`src/rtl/adc_packetizer.sv`:
```
// adc_packetizer: packs decimated multi-channel ADC samples into FIFO words,
// frames the words into fixed-length packets with an optional sequence
// number header, and hands each packet to the W5500 controller using a
// pkt_ready / pkt_done handshake. Words that complete while the downstream
// FIFO is full are dropped and counted.
module adc_packetizer #(
    parameter int ADC_BITS  = 12,
    parameter int CHANNELS  = 1,
    parameter int SAMPLES   = 4,
    parameter int PKT_WORDS = 245,
    parameter int HEADER_EN = 1,
    parameter int DECIM_W   = 8
) (
    input  logic                                  sys_clk,
    input  logic                                  reset_n,
    input  logic                                  enable,
    input  logic [DECIM_W-1:0]                    decim,
    input  logic [CHANNELS*ADC_BITS-1:0]          adc_data,
    input  logic                                  adc_valid,
    input  logic                                  fifo_full,
    output logic                                  fifo_wr_en,
    output logic [ADC_BITS*CHANNELS*SAMPLES-1:0]  fifo_data,
    output logic                                  pkt_ready,
    input  logic                                  pkt_done,
    output logic                                  busy,
    output logic [15:0]                           seq_num,
    output logic [15:0]                           drop_cnt
);

    localparam int SLOT_W     = CHANNELS * ADC_BITS;
    localparam int FIFO_W     = SLOT_W * SAMPLES;
    localparam int SLOT_CNT_W = (SAMPLES > 1) ? $clog2(SAMPLES) : 1;

    typedef enum logic [1:0] {
        ST_IDLE    = 2'd0,
        ST_FILL    = 2'd1,
        ST_WAIT_TX = 2'd2
    } state_t;

    state_t                  state_reg;
    state_t                  state_next;
    logic [15:0]             word_cnt_reg;
    logic [SLOT_CNT_W-1:0]   slot_cnt_reg;
    logic [DECIM_W-1:0]      dc_reg;
    logic                    header_pending_reg;
    logic                    word_pending_reg;
    logic [FIFO_W-1:0]       shift_reg;
    logic [FIFO_W-1:0]       out_word_reg;
    logic [15:0]             seq_num_reg;
    logic [15:0]             drop_cnt_reg;

    logic                    start_fill;
    logic                    write_hdr;
    logic                    write_word;
    logic                    drop_word;
    logic                    last_word;
    logic                    seq_inc;
    logic [FIFO_W-1:0]       header_word;
    logic [FIFO_W-1:0]       shifted_word;
    logic                    sample_gate;
    logic                    sample_take;
    logic                    word_done;

    // Shift network: the new sample enters slot 0 (LSBs) and every older
    // slot moves one position toward the MSBs, so the oldest sample of a
    // completed word sits in the top slot.
    generate
        for (genvar gi = 0; gi < SAMPLES; gi++) begin : g_slot
            if (gi == 0) begin : g_first
                assign shifted_word[SLOT_W-1:0] = adc_data;
            end else begin : g_rest
                assign shifted_word[gi*SLOT_W +: SLOT_W] = shift_reg[(gi-1)*SLOT_W +: SLOT_W];
            end
        end
    endgenerate

    // Header word: sequence number in the top 16 bits, zeros below.
    always_comb begin
        header_word = '0;
        header_word[FIFO_W-1 -: 16] = seq_num_reg;
    end

    // Samples are only looked at while filling, after the header is out,
    // and never on the cycle the packet's last word leaves.
    assign sample_gate = adc_valid && (state_reg == ST_FILL) && !header_pending_reg && !last_word;
    assign sample_take = sample_gate && (dc_reg == '0);
    assign word_done   = sample_take && (slot_cnt_reg == SLOT_CNT_W'(SAMPLES - 1));

    assign busy     = reset_n && (state_reg != ST_IDLE);
    assign seq_num  = seq_num_reg;
    assign drop_cnt = drop_cnt_reg;

    // FSM next-state and write/handshake decode; everything held low in reset.
    always_comb begin
        state_next = state_reg;
        start_fill = 1'b0;
        write_hdr  = 1'b0;
        write_word = 1'b0;
        drop_word  = 1'b0;
        last_word  = 1'b0;
        seq_inc    = 1'b0;
        fifo_wr_en = 1'b0;
        fifo_data  = '0;
        pkt_ready  = 1'b0;
        if (reset_n) begin
            case (state_reg)
                ST_IDLE: begin
                    if (enable) begin
                        state_next = ST_FILL;
                        start_fill = 1'b1;
                    end
                end
                ST_FILL: begin
                    // Header and a completed data word are never pending together,
                    // since packing only starts once the header has been written.
                    if (header_pending_reg) begin
                        if (!fifo_full) begin
                            write_hdr  = 1'b1;
                            fifo_wr_en = 1'b1;
                            fifo_data  = header_word;
                        end
                    end else if (word_pending_reg) begin
                        if (!fifo_full) begin
                            write_word = 1'b1;
                            fifo_wr_en = 1'b1;
                            fifo_data  = out_word_reg;
                        end else begin
                            drop_word = 1'b1;
                        end
                    end
                    last_word = (write_hdr || write_word) && (word_cnt_reg == 16'(PKT_WORDS - 1));
                    if (last_word) begin
                        pkt_ready  = 1'b1;
                        state_next = ST_WAIT_TX;
                    end
                end
                ST_WAIT_TX: begin
                    if (pkt_done) begin
                        seq_inc = 1'b1;
                        if (enable) begin
                            state_next = ST_FILL;
                            start_fill = 1'b1;
                        end else begin
                            state_next = ST_IDLE;
                        end
                    end
                end
                default: begin
                    state_next = ST_IDLE;
                end
            endcase
        end
    end

    // State register.
    always_ff @(posedge sys_clk) begin
        if (!reset_n) begin
            state_reg <= ST_IDLE;
        end else begin
            state_reg <= state_next;
        end
    end

    // Packet framing: word count, slot count, decimation and pending flags.
    always_ff @(posedge sys_clk) begin
        if (!reset_n) begin
            word_cnt_reg       <= '0;
            slot_cnt_reg       <= '0;
            dc_reg             <= '0;
            header_pending_reg <= 1'b0;
            word_pending_reg   <= 1'b0;
        end else if (start_fill) begin
            word_cnt_reg       <= '0;
            slot_cnt_reg       <= '0;
            dc_reg             <= '0;
            header_pending_reg <= (HEADER_EN != 0);
            word_pending_reg   <= 1'b0;
        end else begin
            if (write_hdr || write_word) begin
                word_cnt_reg <= word_cnt_reg + 16'd1;
            end
            if (write_hdr) begin
                header_pending_reg <= 1'b0;
            end
            // A pending word lives for exactly one cycle: written or dropped.
            // A word completing on that same cycle re-arms the flag.
            if (write_word || drop_word) begin
                word_pending_reg <= 1'b0;
            end
            if (word_done) begin
                word_pending_reg <= 1'b1;
            end
            if (sample_gate) begin
                if (dc_reg == '0) begin
                    dc_reg <= decim;
                end else begin
                    dc_reg <= dc_reg - DECIM_W'(1);
                end
            end
            if (sample_take) begin
                slot_cnt_reg <= word_done ? '0 : slot_cnt_reg + SLOT_CNT_W'(1);
            end
        end
    end

    // Sample shift register and the separate output word register, so the
    // next word can start packing while the previous one is being written.
    always_ff @(posedge sys_clk) begin
        if (!reset_n) begin
            shift_reg    <= '0;
            out_word_reg <= '0;
        end else begin
            if (sample_take) begin
                shift_reg <= shifted_word;
            end
            if (word_done) begin
                out_word_reg <= shifted_word;
            end
        end
    end

    // Sequence number (wraps) and saturating drop counter.
    always_ff @(posedge sys_clk) begin
        if (!reset_n) begin
            seq_num_reg  <= '0;
            drop_cnt_reg <= '0;
        end else begin
            if (seq_inc) begin
                seq_num_reg <= seq_num_reg + 16'd1;
            end
            if (drop_word && (drop_cnt_reg != 16'hFFFF)) begin
                drop_cnt_reg <= drop_cnt_reg + 16'd1;
            end
        end
    end

endmodule

```
`config.mk`:
```
export PLATFORM = asap7
export DESIGN_NAME = adc_packetizer
export DESIGN_NICKNAME = d
export VERILOG_FILES = /design/src/rtl/adc_packetizer.sv
export SDC_FILE = /design/constraint.sdc
export NUM_CORES = 1
export LEC_CHECK = 0
export ABC_CLOCK_PERIOD_IN_PS = 750
export BUFFER_PORTS_ARGS = -buffer_cell BUFx2_ASAP7_75t_R
export CORE_ASPECT_RATIO = 2
export CORE_UTILIZATION = 44
export CORNER = BC
export CTS_BUF_LIST = BUFx8_ASAP7_75t_R BUFx16f_ASAP7_75t_R
export DETAILED_ROUTE_END_ITERATION = 12
export PLACE_DENSITY = 0.75
export SETUP_SLACK_MARGIN = 50.0
export SLEW_MARGIN = 20
export SYNTH_ARGS = -nofsm -noshare
export SYNTH_HDL_FRONTEND = slang
export SYNTH_SLANG_ARGS = --single-unit
```
`constraint.sdc`:
```
# times in ps, capacitances in fF
create_clock -name sys_clk -period 750 [get_ports sys_clk]
set_input_delay 187.5 -clock sys_clk [delete_from_list [all_inputs] [get_ports sys_clk]]
set_output_delay 187.5 -clock sys_clk [all_outputs]
set_load 10 [all_outputs]
```
==> impl_metrics.json, run 1 <==
{
  "wl_m3_um": 1340,
  "layout_commonest_cell": "DFFHQNx1",
  "numCtsBuffers": 17,
  "combPwrFrac_pct": 7.8,
  "clkPwrFrac_pct": 51.5,
  "yosys.area.top_type": "DFFHQNx1",
  "preCtsSetupSlack_ps": 158,
  "vdd_ir_drop_max_uv": 3990,
  "vias": 7912,
  "cts.sinks": 146,
  "cts-htree-levels": 4,
  "hp-class": "flip-flop to flip-flop",
  "cts-hold-fix-buffers": 0,
  "die_y_um": 24.3,
  "crit_fanout": 41,
  "die_x_um": 13.2,
  "p_per_area_nw_per_um2": 6200,
  "cp_top_family": "simple AND/OR/NAND/NOR gates",
  "clkLatencyLatePin_ps": 60,
  "tns_ps": 0,
  "power.net_switching_mw": 0.182,
  "setup_viol": 0,
  "cp_data_arrival_time_ps": 403,
  "cp.required_ps": 563,
  "mostFrequentLayoutCells": "146 x DFFHQNx1, 143 x INVx1, 108 x BUFx2",
  "max_clock_freq_ghz": 1.69,
  "io_buffer_count": 108,
  "rows": 82,
  "slowest_stage": "NAND2x1",
  "path_common_cell": "BUFx2",
  "dr.pass1.iters": 4,
  "route.m4.wl_um": 119,
  "grt_max_degree": 106,
  "status": "finished, final reports clean",
  "layout.cells.non_filler": 1112,
  "period_needed_ps": 591,
  "ys_ff_latch": 146,
  "drt-vias-per-instance": 7.12,
  "routabilityCongestion": 0.539,
  "tightest_slew_ps": 249,
  "finalHoldViolations": 0,
  "total_power_mw": 0.765,
  "largest_register_ffs": 48,
  "tritoncts": "done",
  "overflow": 0,
  "yosys_warnings": 1,
  "top_layer": "M5",
  "synth_cells": 876,
  "grt_pass1_wl_um": 3670,
  "track_usage_pct": 8.89,
  "cts_resized": 0,
  "clockBufferDepth": 2,
  "ys_types": 36,
  "slew_violations": 0,
  "drt_iter0_markers": 262,
  "crit_buf_inv": 3,
  "ioPinCount": 109,
  "holdWs_ps": 44.0,
  "synth.top_cells.by_area": "DFFHQNx1 39%, OA211x2 11%, INVx1 5.6%, AND2x2 5.4%, OR4x1 4.8%",
  "finalCritPeriodShare_pct": 78.8,
  "clk_pin_slew_ps": 10,
  "cts_setup_buffers": 0,
  "synth_compound_area_share_pct": 22.0,
  "routedWlPerCell_um": 2.10,
  "critPathKind": "primary input to output port",
  "intPower_mw": 0.583,
  "area_growth_pct": 12.6,
  "ys_seq_area_share_pct": 38.9,
  "cp_slowest_stage_delay_ps": 73,
  "synth_fa_ha_area_share_pct": 0,
  "drt_wl_total_um": 2330,
  "crit_path_start_kind": "primary input",
  "syn_area_per_cell_um2": 0.125,
  "dieArea_um2": 320,
  "cap_violations": 0,
  "synthXorXnorAreaFrac_pct": 2.34,
  "ant_nets": 0,
  "synth_comb_area_leader": "simple AND/OR/NAND/NOR gates",
  "synth_top_area_share_pct": 38.9,
  "maxSlewHeadroom_pct": 22.3,
  "place_hpwl_um": 1610,
  "core-area_um2": 246,
  "crit_path_end_kind": "output port",
  "synth_nets": 902,
  "netlist_area_um2": 110,
  "grt_pass1_vias": 7347,
  "nets": 961,
  "pwr-share-seq_pct": 40.7,
  "p_sw_share_pct": 23.8,
  "cts-root-buf": "BUFx8",
  "final_layout_size_suffix_gt1_share_pct": 40.5,
  "initial_core_util_pct": 44.5,
  "crit_chain": "BUFx2 -> AND5x1 -> BUFx3 -> NAND2x1 -> OAI22x1 -> BUFx2",
  "m2Wirelength_um": 796,
  "synth-simple-area-share_pct": 24.8,
  "setup_slack_ps": 159,
  "antenna_cells": 0,
  "route.detailed.drc": 0,
  "p_leak_nw": 82.9,
  "clock_skew_ps": 4.86,
  "dp_cells": 1080,
  "rsz0062_at_grt": "no"
}
## path summary, 6_finish.rpt
path	startpoint	end	slack, ps	depth (start not counted)
setup / recovery	reset_n	fifo_data[39]	159	6
hold / removal	seq_num[9]$_SDFFE_PN0P_	seq_num[9]$_SDFFE_PN0P_	44	1
setup reg to reg	dc_reg[3]$_SDFFE_PP0P_	out_word_reg[9]$_SDFFE_PN0P_	376	5
hold reg to reg	seq_num[9]$_SDFFE_PN0P_	seq_num[9]$_SDFFE_PN0P_	44	1
## per-stage QoR
step                util [%]  instance area [um2]
finish                  50.1                  123
global route            50.1                  123
CTS                     50.1                  123
detailed placement      47.1                  116
global placement        47.1                  116
floorplan                  -                  110
## cell type report
cell class                      instances  area (um2)
Clock buffer                           21        6.44
Timing Repair Buffer                  114        8.40
Inverter                              143        6.34
Clock inverter                         11        1.04
Multi-Input combinational cell        513        53.8
Sequential cell                       146        42.6
Fill cell                            1295         123
Tap cell                              164        4.78
## logic make-up (layout without fill, tap and decap cells)
logic type	after synthesis	in the layout
buffers and inverters	217	289
flip-flops	146	146
AND/OR/NAND/NOR	283	283
XOR/XNOR	16	16
AO/OA/AOI/OAI	214	214
## power by group through the flow
stage,clock network (mW),registers (mW),logic [mW]
finish,0.394,0.311,0.0598
global route,0.406,0.311,0.0624
CTS,0.397,0.311,0.0594
detailed placement,0,0.319,0.0593
global placement,0,0.319,0.0592
floorplan,0,0.318,0.0554
## synth_stat cells
master and count:
DFFHQNx1 146, INVx1 141, OA211x2 102, AND2x2 68
BUFx2 54, OR4x1 52, AND3x1 51, AO21x1 35
OR3x1 23, AO21x2 22, NAND2x1 19, AND4x1 17
OAI21x1 17, OAI22x1 16, OR5x1 15, BUFx6f 14
OA21x2 13, XNOR2x2 13, NOR2x1 11, OR2x2 10
AND5x1 7, AO32x1 4, BUFx3 4, AOI21x1 3
NOR3x1 3, XOR2x2 3, BUFx12f 2, NAND3x1 2
OR4x2 2, AO211x2 1, AOI211x1 1, INVx3 1
INVx5 1, NAND2x2 1, NOR2x2 1, NOR3x2 1
## worst register-to-register path, delay by kind of cell (launching register included)
family | cells | stage delay (ps)
AO/OA/AOI/OAI | 1 | 67
AND/OR/NAND/NOR | 4 | 255
flip-flops | 1 | 46
## metal layers
| layer | vias up | global-route usage, % |
|---|---|---|
| M6 | 0 | 0 |
| M3 | 343 | 20.8 |
| M5 | 0 | 3.04 |
| M7 | - | 0 |
| M1 | 3169 | - |
| M4 | 87 | 1.97 |
| M2 | 4313 | 16.9 |
Power figures use the tool's default switching activity.
==> run 2: changes to the inputs <==
--- a/config.mk
+++ b/config.mk
@@ -5,14 +5,14 @@
 export SDC_FILE = /design/constraint.sdc
 export NUM_CORES = 1
 export LEC_CHECK = 0
-export ABC_CLOCK_PERIOD_IN_PS = 750
+export ABC_CLOCK_PERIOD_IN_PS = 515
 export BUFFER_PORTS_ARGS = -buffer_cell BUFx2_ASAP7_75t_R
 export CORE_ASPECT_RATIO = 2
 export CORE_UTILIZATION = 44
 export CORNER = BC
 export CTS_BUF_LIST = BUFx8_ASAP7_75t_R BUFx16f_ASAP7_75t_R
 export DETAILED_ROUTE_END_ITERATION = 12
-export PLACE_DENSITY = 0.75
+export PLACE_DENSITY = 0.77
 export SETUP_SLACK_MARGIN = 50.0
 export SLEW_MARGIN = 20
 export SYNTH_ARGS = -nofsm -noshare
==> constraint.sdc (replaced) <==
# times in ps, capacitances in fF
create_clock -name sys_clk -period 515 [get_ports sys_clk]
set_input_delay 128.75 -clock sys_clk [delete_from_list [all_inputs] [get_ports sys_clk]]
set_output_delay 128.75 -clock sys_clk [all_outputs]
set_load 10 [all_outputs]
==> run 2 against run 1 <==
  * Global-route usage fell by 0.16 points
  * Final cell count grew 0.18%
  * Non-clock buffer count rose by 2
  * Via count down 0.86%
  * Highest routed layer unchanged
  * Critical path type is now flip-flop to output port
  * Clock-buffer cell count is 2 lower
  * Critical endpoint is now fifo_data[40]
  * Hold slack better by 0.84 ps
==> impl_metrics.json, run 2 (same netlist as run 1, synthesis figures left out) <==
{
  "use_m2_pct": 16.4,
  "drt_wl_total_um": 2280,
  "cp.required_ps": 386,
  "postLayoutCoreUtil_pct": 50.1,
  "track_usage_pct": 8.72,
  "cap_violations": 0,
  "period_needed_ps": 437,
  "rows": 82,
  "p_leak_nw": 82.9,
  "antenna_cells": 0,
  "tightest_slew_ps": 225,
  "nets": 963,
  "grt_pass1_wl_um": 3620,
  "place_hpwl_um": 1610,
  "layout_commonest_cell": "DFFHQNx1",
  "setup_slack_ps": 77.7,
  "critPathKind": "flip-flop to output port",
  "pwr-share-seq_pct": 41.6,
  "nFillCells": 1300,
  "clk_pin_slew_ps": 10,
  "route.detailed.drc": 0,
  "slew_violations": 0,
  "tns_ps": 0,
  "numCtsBuffers": 17,
  "drt-vias-per-instance": 7.04,
  "clockBufferDepth": 2,
  "routabilityCongestion": 0.530,
  "cts.sinks": 146,
  "p_sw_share_pct": 24.1,
  "cts-hold-fix-buffers": 0,
  "die_x_um": 13.2,
  "rsz0062_at_grt": "no",
  "grt_max_degree": 140,
  "cp_data_arrival_time_ps": 309,
  "final_cell_area_um2": 123,
  "vdd_ir_drop_max_uv": 4440,
  "overflow": 0,
  "clock_skew_ps": 5.25,
  "mostFrequentLayoutCells": "146 x DFFHQNx1, 144 x INVx1, 108 x BUFx2",
  "combPwrFrac_pct": 8.0,
  "dieArea_um2": 320,
  "cts_resized": 0,
  "final_layout_size_suffix_gt1_share_pct": 40.5,
  "holdWs_ps": 44.8,
  "area_growth_pct": 12.6,
  "gr-usage-m4_pct": 1.98,
  "largest_register_ffs": 48,
  "crit_fanout": 16,
  "max_clock_freq_ghz": 2.29,
  "cts-root-buf": "BUFx8",
  "clkPwrFrac_pct": 50.4,
  "placed_cell_area_um2": 116,
  "finalHoldViolations": 0,
  "setup_viol": 0,
  "preCtsSetupSlack_ps": 87.7,
  "clkLatencyLatePin_ps": 59,
  "busiest_layer": "M3",
  "tritoncts": "done",
  "status": "finished, final reports clean",
  "cts-htree-levels": 4,
  "power.net_switching_mw": 0.262,
  "core-area_um2": 246,
  "intPower_mw": 0.825,
  "die_y_um": 24.3,
  "grt_pass1_vias": 7445,
  "dr.pass1.iters": 3,
  "ant_nets": 0,
  "hp-class": "flip-flop to flip-flop",
  "maxSlewHeadroom_pct": 29.6,
  "crit_path_end_kind": "output port",
  "crit_path_start_kind": "flip-flop",
  "p_per_area_nw_per_um2": 8820,
  "io_buffer_count": 108,
  "initial_core_util_pct": 44.5,
  "routedWlPerCell_um": 2.05,
  "finalCritPeriodShare_pct": 84.9,
  "ioPinCount": 109,
  "drt_iter0_markers": 250,
  "grtUsagem3_pct": 20.5,
  "vias": 7844,
  "cts_setup_buffers": 0
}
==> run 2: cell types whose count changed in the layout (fill, tap and decap cells not counted), sizes merged <==
cell  delta
INV      +2
==> run 2: area by class of cell <==
type	instances	area, um2	area share [%]
multi-input combinational	513	53.8	43.6
inverter	143	6.34	5.14
clock inverter	13	1.18	0.958
clock buffer	19	5.95	4.82
sequential	146	42.6	34.5
tap	164	4.78	3.88
timing repair buffer	116	8.69	7.05
==> run 2: path summary, 6_finish.rpt <==
path | startpoint | slack, ps | depth (start not counted) | endpoint
worst max register to register | dc_reg[3]$_SDFFE_PP0P_ | 135 | 5 | out_word_reg[5]$_SDFFE_PN0P_
worst max-delay path | state_reg[0]$_SDFFE_PN0P_ | 78 | 5 | fifo_data[40]
worst min register to register | seq_num[9]$_SDFFE_PN0P_ | 45 | 1 | seq_num[9]$_SDFFE_PN0P_
worst min-delay path | seq_num[9]$_SDFFE_PN0P_ | 45 | 1 | seq_num[9]$_SDFFE_PN0P_
==> run 2: metal layers <==
metal / wire (um) / share of wire (%)
M2: 784 / 34
M7: 0 / 0
M3: 1290 / 57
M5: 93 / 4.1
M6: 0 / 0
M4: 113 / 5.0
==> run 2: critical path: stages, from the launching register on <==
cell      delay (ps)
DFFHQNx1          57
INVx1             33
NAND2x1           19
OR4x1             73
OAI22x1           23
BUFx2             31
==> run 2: through the flow <==
step	power [mW]	std cells
6_report	1.09	1114
5_1_grt	1.11	1114
4_1_cts	1.09	1114
3_5_place_dp	0.551	1082
3_3_place_gp	0.551	1082
2_1_floorplan	0.543	876
==> run 2: power groups by stage <==
stage	Combinational, mW	Sequential, mW	Clock, mW
final	0.0870	0.453	0.548
after global routing	0.0909	0.453	0.566
after CTS	0.0866	0.453	0.553
after detailed placement	0.0863	0.465	0
after global placement	0.0862	0.465	0
after floorplan	0.0807	0.463	0
==> run 3: changes to the inputs <==
--- a/config.mk
+++ b/config.mk
@@ -5,7 +5,7 @@
 export SDC_FILE = /design/constraint.sdc
 export NUM_CORES = 1
 export LEC_CHECK = 0
-export ABC_CLOCK_PERIOD_IN_PS = 515
+export ABC_CLOCK_PERIOD_IN_PS = 380
 export BUFFER_PORTS_ARGS = -buffer_cell BUFx2_ASAP7_75t_R
 export CORE_ASPECT_RATIO = 2
 export CORE_UTILIZATION = 44
==> constraint.sdc (replaced) <==
# times in ps, capacitances in fF
create_clock -name sys_clk -period 380 [get_ports sys_clk]
set_input_delay 95 -clock sys_clk [delete_from_list [all_inputs] [get_ports sys_clk]]
set_output_delay 95 -clock sys_clk [all_outputs]
set_load 10 [all_outputs]
==> run 3 against run 2 <==
  * Largest power group unchanged
  * Routed wire length grew 3.3%
  * Largest cell class unchanged
  * Clock-buffer cell count grew 6
  * Hold slack gained 0.47 ps
  * Critical path depth is the same
  * Clock skew grew 3.2 ps
  * Sequential power grew 35%
==> impl_metrics.json, run 3 (same netlist as run 1, synthesis figures left out) <==
{
  "status": "finished, final reports clean",
  "clkLatencyLatePin_ps": 63,
  "startpoint": "word_pending_reg$_SDFFE_PP0P_",
  "clkPwrFrac_pct": 53.4,
  "combPwrFrac_pct": 7.9,
  "crit_fanout": 16,
  "drt_iter0_markers": 288,
  "drt-vias-per-instance": 7.11,
  "dieArea_um2": 320,
  "io_buffer_count": 108,
  "clockBufferDepth": 2,
  "cp.required_ps": 285,
  "clk_pin_slew_ps": 12,
  "finalCritPeriodShare_pct": 87.7,
  "postLayoutCoreUtil_pct": 52.4,
  "ant_nets": 0,
  "preCtsSetupSlack_ps": 36.7,
  "numCtsBuffers": 17,
  "routedWlPerCell_um": 2.09,
  "crit_path_end_kind": "output port",
  "slowest_stage": "DFFHQNx2",
  "maxSlewHeadroom_pct": 13.6,
  "ioPinCount": 109,
  "vias": 8027,
  "cp_data_arrival_time_ps": 238,
  "tns_ps": 0,
  "p_per_area_nw_per_um2": 12300,
  "grt_pass1_wl_um": 3660,
  "cts-root-buf": "BUFx8",
  "mostFrequentLayoutCells": "142 x DFFHQNx1, 139 x INVx1, 102 x OA211x2",
  "largest_register_ffs": 48,
  "holdWs_ps": 45.3,
  "finalHoldViolations": 0,
  "grt_pass1_vias": 7572,
  "final_layout_size_suffix_gt1_share_pct": 42.7,
  "max_clock_freq_ghz": 3.00,
  "nFillCells": 1247,
  "r2r_start": "header_pending_reg$_SDFFE_PN0P_",
  "area_growth_pct": 17.8,
  "p_sw_share_pct": 22.7,
  "vdd_ir_drop_max_uv": 8640,
  "cts.sinks": 146,
  "drt_wl_total_um": 2360,
  "slew_violations": 0,
  "initial_core_util_pct": 44.5,
  "die_x_um": 13.2,
  "setup_slack_ps": 46.9,
  "power.net_switching_mw": 0.359,
  "cts-hold-fix-buffers": 0,
  "crit_path_start_kind": "flip-flop",
  "core-area_um2": 246,
  "setup_viol": 0,
  "place_hpwl_um": 1630,
  "layout_commonest_cell": "DFFHQNx1",
  "rows": 82,
  "tightest_slew_ps": 276,
  "critPathKind": "flip-flop to output port",
  "tritoncts": "done",
  "total_power_mw": 1.58,
  "antenna_cells": 0,
  "cts-htree-levels": 4,
  "cp_slowest_stage_delay_ps": 46,
  "min-delay-start": "seq_num[9]$_SDFFE_PN0P_",
  "period_needed_ps": 333,
  "pwr-share-seq_pct": 38.8,
  "cap_violations": 0,
  "rsz0062_at_grt": "yes",
  "p_leak_nw": 91.9,
  "crit_buf_inv": 3,
  "clock_skew_ps": 8.50,
  "cp_top_family": "simple AND/OR/NAND/NOR gates",
  "route.detailed.drc": 0,
  "grt_max_degree": 162,
  "track_usage_pct": 8.79,
  "nets": 978,
  "overflow": 0,
  "dr.pass1.iters": 4,
  "routabilityCongestion": 0.533,
  "hp-class": "flip-flop to flip-flop",
  "intPower_mw": 1.22,
  "die_y_um": 24.3,
  "crit_chain": "INVx2 -> AND5x2 -> BUFx12f -> AND3x1 -> BUFx6f"
}
==> run 3: cell types whose count changed in the layout (fill, tap and decap cells not counted), sizes merged <==
cell | before | now
BUF | 135 | 156
INV | 155 | 149
==> run 3: layout make-up <==
type	count	area [um2]	share of cell area, %
clock inverter	7	0.773	0.599
inverter	143	6.42	4.97
sequential	146	42.6	33.0
timing repair buffer	131	12.8	9.94
tap	164	4.78	3.71
multi-input combinational	513	54.2	42.0
clock buffer	25	7.44	5.76
==> run 3: metal layers <==
metal	wire length, um	part of all wire [%]	vias up	track usage, %
M5	92	3.9	0	3.19
M1	-	-	3204	-
M7	0	0	-	0
M6	0	0	0	0
M4	131	5.6	89	2.30
M2	786	33	4358	16.7
M3	1350	57	376	20.2
==> run 3: timing repair <==
item                       in CTS  in global routing
resized for setup              54                 75
hold endpoints to repair        0                  0
pin swaps                       1                  2
setup endpoints to repair      49                 49
setup buffers                   6                  1
cloned                          0                  1
==> run 3: path summary, 6_finish.rpt <==
check	to	slack, ps	cells after the start
worst max-delay path	fifo_data[6]	47	5
worst min-delay path	seq_num[9]$_SDFFE_PN0P_	45	1
worst max register to register	shift_reg[16]$_SDFFE_PN0P_	102	6
worst min register to register	seq_num[9]$_SDFFE_PN0P_	45	1
==> run 3: power by group through the flow <==
| stage | clock (mW) | combinational, mW | sequential, mW |
|---|---|---|---|
| floorplan | 0 | 0.110 | 0.627 |
| global placement | 0 | 0.118 | 0.630 |
| detailed placement | 0 | 0.118 | 0.630 |
| CTS | 0.849 | 0.122 | 0.613 |
| global route | 0.870 | 0.129 | 0.613 |
| finish | 0.844 | 0.124 | 0.613 |
==> run 3: stage by stage <==
step | area (um2) | cells
after floorplan | 110 | 876
after global placement | 117 | 1089
after detailed placement | 117 | 1089
after CTS | 127 | 1127
after global routing | 129 | 1129
final | 129 | 1129
